`config.mk`:
```
export PLATFORM = asap7
export DESIGN_NAME = uart_receiver
export DESIGN_NICKNAME = d
export VERILOG_FILES = /design/src/rtl/uart_receiver.sv
export SDC_FILE = /design/constraint.sdc
export NUM_CORES = 1
export LEC_CHECK = 0
export ABC_AREA = 1
export BUFFER_PORTS_ARGS = -buffer_cell BUFx2_ASAP7_75t_R
export CORE_MARGIN = 1
export CORE_UTILIZATION = 37
export CORNER = WC
export DETAILED_ROUTE_END_ITERATION = 10
export GPL_ROUTABILITY_DRIVEN = 0
export HOLD_SLACK_MARGIN = 6.0
export SLEW_MARGIN = 20
export SYNTH_ARGS = -nofsm -noshare
export SYNTH_HDL_FRONTEND = slang
export SYNTH_SLANG_ARGS = --single-unit
```
`constraint.sdc`:
```
# times in ps, capacitances in fF
create_clock -name clk -period 580 [get_ports clk]
set_input_delay 29 -clock clk [delete_from_list [all_inputs] [get_ports clk]]
set_output_delay 29 -clock clk [all_outputs]
set_load 3 [all_outputs]
```
`src/rtl/uart_receiver.sv`:
```
// uart_receiver: oversampled UART receiver for 8E1 frames.
// The frame is 1 start bit (0), 8 data bits LSB first, 1 even-parity bit and
// 1 stop bit (1). All bit decisions are made on the synchronized line value.
//
// Parameters:
//   OVERSAMPLE     sample_ENABLE ticks per bit period (even, 8..32)
// Ports:
//   clk            system clock, rising edge
//   reset          asynchronous active-low reset
//   sample_ENABLE  one-clk oversampling tick from the baud generator
//   Rx_EN          receiver enable; 0 forces the receiver idle
//   RxD            asynchronous serial input, idle high
//   Rx_DATA        last correctly received byte
//   Rx_VALID       one-clk pulse when a good frame lands in Rx_DATA
//   Rx_PERROR      parity error flag for the last frame
//   Rx_FERROR      framing (stop-bit) error flag for the last frame
module uart_receiver #(
    parameter int unsigned OVERSAMPLE = 16
) (
    input  logic       clk,
    input  logic       reset,
    input  logic       sample_ENABLE,
    input  logic       Rx_EN,
    input  logic       RxD,
    output logic [7:0] Rx_DATA,
    output logic       Rx_VALID,
    output logic       Rx_PERROR,
    output logic       Rx_FERROR
);

    localparam int unsigned TCNT_W = $clog2(OVERSAMPLE);
    localparam int unsigned BCNT_W = 3;
    localparam logic [TCNT_W-1:0] T_HALF = TCNT_W'(OVERSAMPLE / 2 - 1);
    localparam logic [TCNT_W-1:0] T_LAST = TCNT_W'(OVERSAMPLE - 1);
    localparam logic [BCNT_W-1:0] B_LAST = BCNT_W'(7);

    typedef enum logic [2:0] {
        IDLE,
        START,
        DATA,
        PARITY,
        STOP
    } state_t;

    state_t              state;
    logic [TCNT_W-1:0]   tcnt;
    logic [BCNT_W-1:0]   bcnt;
    logic [7:0]          shreg;
    logic                perr_pend;
    logic                sync1;
    logic                rxs;

    // Two-flop synchronizer; resets to the idle line level.
    always_ff @(posedge clk or negedge reset) begin
        if (!reset) begin
            sync1 <= 1'b1;
            rxs   <= 1'b1;
        end else begin
            sync1 <= RxD;
            rxs   <= sync1;
        end
    end

    // Receive FSM. Counters only move on sample ticks; Rx_EN=0 overrides
    // everything and parks the receiver without touching the outputs.
    always_ff @(posedge clk or negedge reset) begin
        if (!reset) begin
            state     <= IDLE;
            tcnt      <= '0;
            bcnt      <= '0;
            shreg     <= '0;
            perr_pend <= 1'b0;
            Rx_DATA   <= '0;
            Rx_VALID  <= 1'b0;
            Rx_PERROR <= 1'b0;
            Rx_FERROR <= 1'b0;
        end else begin
            Rx_VALID <= 1'b0;
            if (!Rx_EN) begin
                state <= IDLE;
                tcnt  <= '0;
                bcnt  <= '0;
            end else if (sample_ENABLE) begin
                case (state)
                    IDLE: begin
                        if (!rxs) begin
                            state <= START;
                            tcnt  <= '0;
                        end
                    end
                    // Re-check the line at the middle of the start bit to
                    // reject glitches; a confirmed start clears old errors.
                    START: begin
                        if (tcnt == T_HALF) begin
                            tcnt <= '0;
                            if (rxs) begin
                                state <= IDLE;
                            end else begin
                                Rx_PERROR <= 1'b0;
                                Rx_FERROR <= 1'b0;
                                bcnt      <= '0;
                                state     <= DATA;
                            end
                        end else begin
                            tcnt <= tcnt + TCNT_W'(1);
                        end
                    end
                    DATA: begin
                        if (tcnt == T_LAST) begin
                            tcnt        <= '0;
                            shreg[bcnt] <= rxs;
                            if (bcnt == B_LAST) begin
                                bcnt  <= '0;
                                state <= PARITY;
                            end else begin
                                bcnt <= bcnt + BCNT_W'(1);
                            end
                        end else begin
                            tcnt <= tcnt + TCNT_W'(1);
                        end
                    end
                    // Even parity: received bit must equal XOR of the data.
                    PARITY: begin
                        if (tcnt == T_LAST) begin
                            tcnt      <= '0;
                            perr_pend <= rxs ^ (^shreg);
                            state     <= STOP;
                        end else begin
                            tcnt <= tcnt + TCNT_W'(1);
                        end
                    end
                    STOP: begin
                        if (tcnt == T_LAST) begin
                            tcnt      <= '0;
                            Rx_FERROR <= ~rxs;
                            Rx_PERROR <= perr_pend;
                            if (rxs && !perr_pend) begin
                                Rx_DATA  <= shreg;
                                Rx_VALID <= 1'b1;
                            end
                            state <= IDLE;
                        end else begin
                            tcnt <= tcnt + TCNT_W'(1);
                        end
                    end
                    default: begin
                        state <= IDLE;
                        tcnt  <= '0;
                        bcnt  <= '0;
                    end
                endcase
            end
        end
    end

endmodule

```
==> results by group, run 1 <==
Outcome
  – Outcome: finished clean

Power
  – Peak supply drop: 0.000983 V
  – Power per Cell Area: 3460 nW/um^2
  – Leakage power: 358 nW
  – Tot Pwr: 0.125 mW

Placed design
  – IO Port Bufs: 15
  – DP HPWL: 373 um
  – Post-DP Area: 35.1 sq um
  – DP Cell Count: 329

Detailed routing
  – Routed WL: 466 um
  – Drt drc: 0
  – TritonRoute pass-1 iters: 4
  – Via count: 1898
  – Iter 0 DRT Violations: 56
  – DR vias/cell: 5.57
  – DR WL/cell: 1.37 um
  – Final ANT Viol Nets: 0

CTS
  – CTS buffer count: 5
  – Cell chosen for the clock root: BUFx2
  – Clock Sinks: 32
  – Worst skew pair latency: 78 ps
  – H-Tree Depth: 2
  – Post-cts sizing count: 0
  – CTS tree: built
  – Longest Clk Path Bufs: 2
  – Clock-pin transition on the worst setup and hold timing paths: 53 ps

Synth
  – Post-synthesis xor/xnor area fraction: 3.55%
  – Adder-Cell Fraction of Synth Area: 0%
  – Post-Syn Instances: 223
  – Cell variety after synth: 34
  – Post-synthesis sequential area ratio: 38.3%
  – Compound-Gate Fraction of Synth Area: 22.1%
  – Yosys reg bits: 32
  – Post-Syn Area: 31.6 sq um
  – Combinational family with the most area after synthesis: simple AND/OR/NAND/NOR gates
  – Syn Area/Cell: 0.142 sq um
  – Warnings from Yosys: 1
  – Post-synthesis simple-gate area fraction: 26.2%

Flow run
  – Max-Cap Viols: 0

Cells and area
  – Antenna Cells: 0
  – Layout area overhead: 14.1%
  – Fin area: 36.1 sq um
  – Share of layout cells above drive strength 1: 24.7%
  – Fin cells: 341
  – Multi-input logic area: 16.4 sq um
  – Fillers: 444
  – Reg area: 12.1 sq um
  – Fin nets: 279

Setup path
  – Setup crit start kind: flop
  – WS Path Type: flop to flop
  – Crit Path Max Fanout: 8
  – CP startpoint: state[2]$_DFFE_PN0P_
  – CP required: 630 ps
  – CP Capture Type: flop
  – Reg2Reg Launch Point: state[2]$_DFFE_PN0P_
  – CP arrival: 475 ps

STA
  – Min Tclk post-route: 425 ps
  – Peak Freq: 2350 MHz
  – Worst hold slack: 6.55 ps
  – RSZ-0062 raised after global routing: no
  – Setup tns final: 0 ps
  – Final Slew Violations: 0
  – Final setup fails: 0
  – Fin crit share: 73.3%
  – Worst-Margin Slew: 229 ps
  – Slew HR: 28.5%
  – Clock skew: 8.24 ps
  – Endpoints failing hold: 0

Global routing
  – Largest net degree at the start of global routing: 33
  – GR Util All Layers: 5.08%
  – Global route overflow: 0
  – Vias in the first global route: 1805
  – First-pass GRT wire length: 825 um

Die
  – Initial core utilization: 38.7%
  – FP Rows: 33
  – Die area: 126 sq um
  – Core ar.: 81.8 sq um
  – Chip height: 11.2 um
  – Io pins: 16
  – Die Width: 11.2 um

Worst hold path
  – Worst Hold Class: input pin to async pin
[power by group]
| part | leakage (nW) | internal (mW) | total [mW] | switching [mW] |
|---|---|---|---|---|
| Sequential | 73.0 | 0.0404 | 0.0479 | 0.00741 |
| Clock | 11.4 | 0.0139 | 0.0331 | 0.0193 |
| Combinational | 273 | 0.0154 | 0.0439 | 0.0283 |
| Total | 358 | 0.0697 | 0.125 | 0.0550 |
[worst max-delay path: stages, from the launching register on]
cell and delay [ps]:
DFFASRHQNx1 149, AND2x4 58, NAND2x2 23, NOR2x2 37
NAND2x2 29, OAI21x1 33, INVx1 24, NAND2x1 22
OAI21x1 20
[area by class of cell]
type	count	area share (%)
multi-input cells	139	45.4
flip-flops and latches	32	33.6
inverters	44	5.69
well taps	66	5.33
repair buffers	20	4.04
tie cells	32	3.88
clock buffers	6	1.58
clock inverters	2	0.444
[kinds of logic after synthesis]
family          count (synthesis)
xor+xnor                        7
other cells                     1
buf+inv                        51
compound gates                 61
flops                          32
simple gates                   71
[registers in the layout (all words and copies together) (netlist names)]
signal / cells
state: 3
perr_pend: 1
sync1: 1
shreg: 8
bcnt: 3
Rx_FERROR: 1
Rx_VALID: 1
Rx_PERROR: 1
Rx_DATA: 8
tcnt: 4
rxs: 1
[metrics by stage]
step,setup slack (ps),utilization (%)
after floorplan,197,-
after global placement,164,42.9
after detailed placement,162,42.9
after CTS,154,44.1
after global routing,139,44.1
final,155,44.1
[synthesized netlist by cell type]
| master | n | area (sq um) |
|---|---|---|
| AND2x4 | 2 | 0.292 |
| BUFx6f | 1 | 0.146 |
| NAND3x2 | 1 | 0.292 |
| NAND2x2 | 4 | 0.583 |
| INVx1 | 40 | 1.75 |
| AND4x1 | 1 | 0.102 |
| NAND3x1 | 12 | 1.92 |
| TIEHIx1 | 1 | 0.0437 |
| AOI22x1 | 1 | 0.146 |
| OR3x1 | 1 | 0.0875 |
| DFFASRHQNx1 | 32 | 12.1 |
| BUFx3 | 3 | 0.262 |
| NOR2x1 | 9 | 0.787 |
| AND4x2 | 1 | 0.117 |
| NAND2x1 | 14 | 1.22 |
| AND3x4 | 1 | 0.204 |
| BUFx2 | 1 | 0.0729 |
| OR4x1 | 1 | 0.102 |
| AOI21x1 | 20 | 2.33 |
| INVx2 | 2 | 0.117 |
| OAI21x1 | 33 | 3.85 |
| OR2x2 | 2 | 0.175 |
| AND3x1 | 4 | 0.350 |
| NOR3x1 | 3 | 0.481 |
| AO21x1 | 4 | 0.350 |
| XNOR2x2 | 2 | 0.321 |
| INVx6 | 1 | 0.117 |
| NOR3x2 | 1 | 0.292 |
| NOR2x2 | 1 | 0.146 |
| AND2x2 | 13 | 1.14 |
| OA21x2 | 3 | 0.306 |
| XOR2x2 | 5 | 0.802 |
| BUFx12f | 2 | 0.525 |
| INVx3 | 1 | 0.0729 |
[final timing paths]
| check | to | slack [ps] | depth (start not counted) |
|---|---|---|---|
| min in group clk | sync1$_DFF_PN1_ | 21 | 4 |
| max reg2reg | state[0]$_DFFE_PN0P_ | 155 | 8 |
| min | tcnt[1]$_DFFE_PN0P_ | 7 | 2 |
| max in group asynchronous | rxs$_DFF_PN1_ | 468 | 2 |
| min reg2reg | rxs$_DFF_PN1_ | 67 | 1 |
| max | state[0]$_DFFE_PN0P_ | 155 | 8 |
[placed cells by master (no fill, tap or decap), drive strengths merged]
master	netlist	routed
AND2	15	15
AND3	5	5
AND4	2	2
AO21	4	4
AOI21	20	20
AOI22	1	1
BUF	7	26
DFFASRHQN	32	32
INV	44	46
NAND2	18	18
NAND3	13	13
NOR2	10	10
NOR3	4	4
OA21	3	3
OAI21	33	33
OR2	2	2
OR3	1	1
OR4	1	1
TIEHI	1	32
XNOR2	2	2
XOR2	5	5
[metal layers]
metal | part of all wire, % | global-route usage [%] | vias up | wire length (um)
M1 | - | - | 775 | -
M2 | 41 | 11.3 | 1056 | 193
M3 | 49 | 10.1 | 55 | 230
M4 | 6.4 | 1.87 | 12 | 30
M5 | 2.6 | 1.54 | 0 | 12
M6 | 0 | 0 | 0 | 0
M7 | 0 | 0 | - | 0
[repair_timing]
item	in CTS	in global routing
hold buffers	4	0
endpoints found under the hold margin	31	0
setup buffers	0	0
No activity file was read; power rests on OpenSTA's default activity.
==> run 2, diff against run 1 <==
Settings changed: ABC_AREA 1 to 0.
Clock period 580 ps to 383 ps, I/O delays scaled along.
==> run 2 against run 1 <==
Against the previous run:
- the flow now finishes with violations (setup timing)
- synthesized cell count shrank 18%
- sequential power grew 16%
- via count shrank 0.63%
- final cell count shrank 1.2%
- sequential cell count is the same
- clock skew shrank 1.5 ps
- total power shrank 0.11%
- non-clock buffer count grew 43
- largest cell class unchanged
==> results by group, run 2 <==
Synth
  – Post-Syn Instances: 183 (-18%)
  – Top-count cell post-synth: DFFASRHQNx1
  – Yosys reg bits: 32 (unchanged)
  – Top cells by area, synth: DFFASRHQNx1 (46%), NAND2x1 (6.7%), OA21x2 (5.8%), INVx1 (4.8%), XNOR2x2 (4.3%)
  – Post-synthesis sequential area ratio: 46.2% (+7.9 points)
  – Syn Area/Cell: 0.143 sq um (+1.1%)
  – Post-Syn Area: 26.3 sq um (-17%)
  – Post-synth ARST share: 100% (unchanged)
  – Warnings from Yosys: 1 (unchanged)
  – Most frequent cells after synthesis: DFFASRHQNx1 (32), INVx1 (29), NAND2x1 (20)
  – Cell variety after synth: 34 (unchanged)
  – Cell taking the most area after synthesis: DFFASRHQNx1
  – Top cell type's share of synthesized area: 46.2% (+7.9 points)
  – Synth Flop Type: DFFASRHQNx1

Flow run
  – Max-Cap Viols: 0 (unchanged)

Setup path
  – CP required: 431 ps (-198 ps)
  – CP Capture Type: flop
  – Setup crit start kind: flop
  – CP arrival: 463 ps (-12 ps)
  – WS Path Type: flop to flop
  – Crit Path Max Fanout: 2 (-6)
  – R2R depth: 6 (-2)

CTS
  – Clock-pin transition on the worst setup and hold timing paths: 48 ps (-5 ps)
  – CTS tree: built
  – Clock Sinks: 32 (unchanged)
  – Cell chosen for the clock root: BUFx2
  – H-Tree Depth: 2 (unchanged)
  – Worst skew pair latency: 76 ps (-3 ps)
  – Longest Clk Path Bufs: 2 (unchanged)
  – CTS buffer count: 5 (unchanged)

STA
  – Min Tclk post-route: 414 ps (-11.0 ps)
  – Final worst slack: -31.3 ps (-186 ps)
  – Worst hold slack: 10.9 ps (+4.33 ps)
  – Slew HR: 54.5% (+26 points)
  – Endpoints failing hold: 0 (unchanged)
  – Worst-Margin Slew: 145 ps (-83.3 ps)
  – Clock skew: 6.73 ps (-1.52 ps)
  – Fin crit share: 108% (+35 points)
  – Peak Freq: 2410 MHz (+2.7%)
  – Final Slew Violations: 0 (unchanged)
  – RSZ-0062 raised after global routing: yes
  – Final setup fails: 25 (+25)

Global routing
  – Vias in the first global route: 1797 (-0.44%)
  – Global route overflow: 0 (unchanged)
  – Largest net degree at the start of global routing: 22 (-33%)
  – First-pass GRT wire length: 799 um (-3.2%)
  – GR Util All Layers: 5.63% (+0.55 points)

Placed design
  – Post-DP Area: 32.1 sq um (-8.4%)
  – DP Cell Count: 314 (-4.6%)
  – DP HPWL: 350 um (-6.3%)
  – Pre-CTS WS: -21.4 ps (-183 ps)
  – IO Port Bufs: 15 (unchanged)

Detailed routing
  – Routed length on M4: 35 um (+17%)
  – Via count: 1886 (-0.63%)
  – DR WL/cell: 1.39 um (+1.6%)
  – M3 wire length: 240 um (+4.3%)
  – Iter 0 DRT Violations: 26 (-54%)
  – TritonRoute pass-1 iters: 3 (-1)
  – DR vias/cell: 5.60 (+0.55%)
  – M2 wire length: 183 um (-5.2%)
  – Top sig layer: M5
  – Drt drc: 0 (unchanged)
  – Routed WL: 468 um (+0.43%)
  – Final ANT Viol Nets: 0 (unchanged)

Die
  – Initial core utilization: 38.7% (+0.050 points)
  – Io pins: 16 (unchanged)
  – Core ar.: 67.8 sq um (-17%)
  – Chip height: 10.4 um (-7.3%)
  – Die Width: 10.4 um (-7.3%)
  – FP Rows: 30 (-9.1%)
  – Die area: 109 sq um (-14%)

Cells and area
  – Commonest non-fill, non-tap cell in the layout: BUFx2
  – Commonest non-fill, non-tap cells in the layout: BUFx2 (59), DFFASRHQNx1 (32), TIEHIx1 (32), INVx1 (27), NAND2x1 (17)
  – Antenna Cells: 0 (unchanged)
  – Fin cells: 337 (-1.2%)
  – Fin nets: 281 (+0.72%)
  – Top flop regs: Rx_DATA x8, shreg x8, tcnt x4
  – Final core occ: 50.9% (+6.8 points)
  – Layout area overhead: 31.5%
  – Share of layout cells above drive strength 1: 42.6% (+18 points)
  – Fin area: 34.5 sq um (-4.4%)

Worst hold path
  – Worst Hold Class: input pin to async pin

Outcome
  – Outcome: finished with violations
  – Failing checks: setup timing

Power
  – Peak supply drop: 0.00119 V (+21%)
  – Power per Cell Area: 3620 nW/um^2 (+4.4%)
  – Leakage power: 411 nW (+15%)
-- run 2: changes by cell type after synthesis, sizes merged, moves of 8 or more --
| cell | before | now |
|---|---|---|
| AND2 | 15 | 7 |
| AOI21 | 20 | 4 |
| INV | 44 | 29 |
| NAND3 | 13 | 0 |
| OA21 | 3 | 15 |
| OAI21 | 33 | 2 |
-- run 2: final timing paths --
check | start | end | slack [ps]
min reg2reg | sync1$_DFF_PN1_ | rxs$_DFF_PN1_ | 67
max in group asynchronous | reset | rxs$_DFF_PN1_ | 272
min | reset | Rx_DATA[2]$_DFFE_PN0P_ | 11
max | tcnt[2]$_DFFE_PN0P_ | state[1]$_DFFE_PN0P_ | -31
min in group clk | RxD | sync1$_DFF_PN1_ | 14
max reg2reg | tcnt[2]$_DFFE_PN0P_ | state[1]$_DFFE_PN0P_ | -31
-- run 2: metal layers --
| metal | vias to the layer above | global-route usage, % |
|---|---|---|
| M7 | - | 0 |
| M6 | 0 | 0 |
| M5 | 0 | 1.50 |
| M4 | 12 | 1.96 |
| M3 | 60 | 11.6 |
| M2 | 1054 | 12.4 |
| M1 | 760 | - |
-- run 2: per-stage QoR --
stage	power, mW	TNS (ps)
finish	0.125	-432
global route	0.130	-658
CTS	0.125	-400
detailed placement	0.0729	-270
global placement	0.0729	-189
floorplan	0.0676	-431
-- run 2: cell type report --
cell class | count | area (sq um)
Inverter | 29 | 1.30
Sequential cell | 32 | 12.1
Clock inverter | 1 | 0.0729
Clock buffer | 7 | 0.714
Multi-Input combinational cell | 113 | 12.3
Timing Repair Buffer | 63 | 4.90
Fill cell | 379 | 33.3
Tap cell | 60 | 1.75
Tie cell | 32 | 1.40
-- run 2: worst max-delay path: stages (launching register included) --
cell,delay [ps]
DFFASRHQNx1,103
BUFx3,37
OR3x1,47
OR3x1,52
OR5x1,71
OA211x2,63
INVx2,13
-- run 2: cells by family (layout without fill, tap and decap cells) --
family	after synthesis	count (layout)	synth area share [%]
XOR/XNOR	8	8	4.89
flip-flops	32	32	46.2
buffers and inverters	37	100	7.94
AO/OA/AOI/OAI	41	41	17.3
other	1	32	0.167
AND/OR/NAND/NOR	64	64	23.5
-- run 2: report_power, final --
part	internal (mW)	switching, mW
Sequential	0.0543	0.00130
Combinational	0.00772	0.00986
Clock	0.0250	0.0263
Total	0.0870	0.0375
-- run 2: timing repair --
action,CTS,global route
setup buffers,3,3
setup endpoints to repair,24,29
gates cloned,2,0
resized for setup,8,4
endpoints found under the hold margin,23,0
hold buffers,7,0
pin swaps,9,8
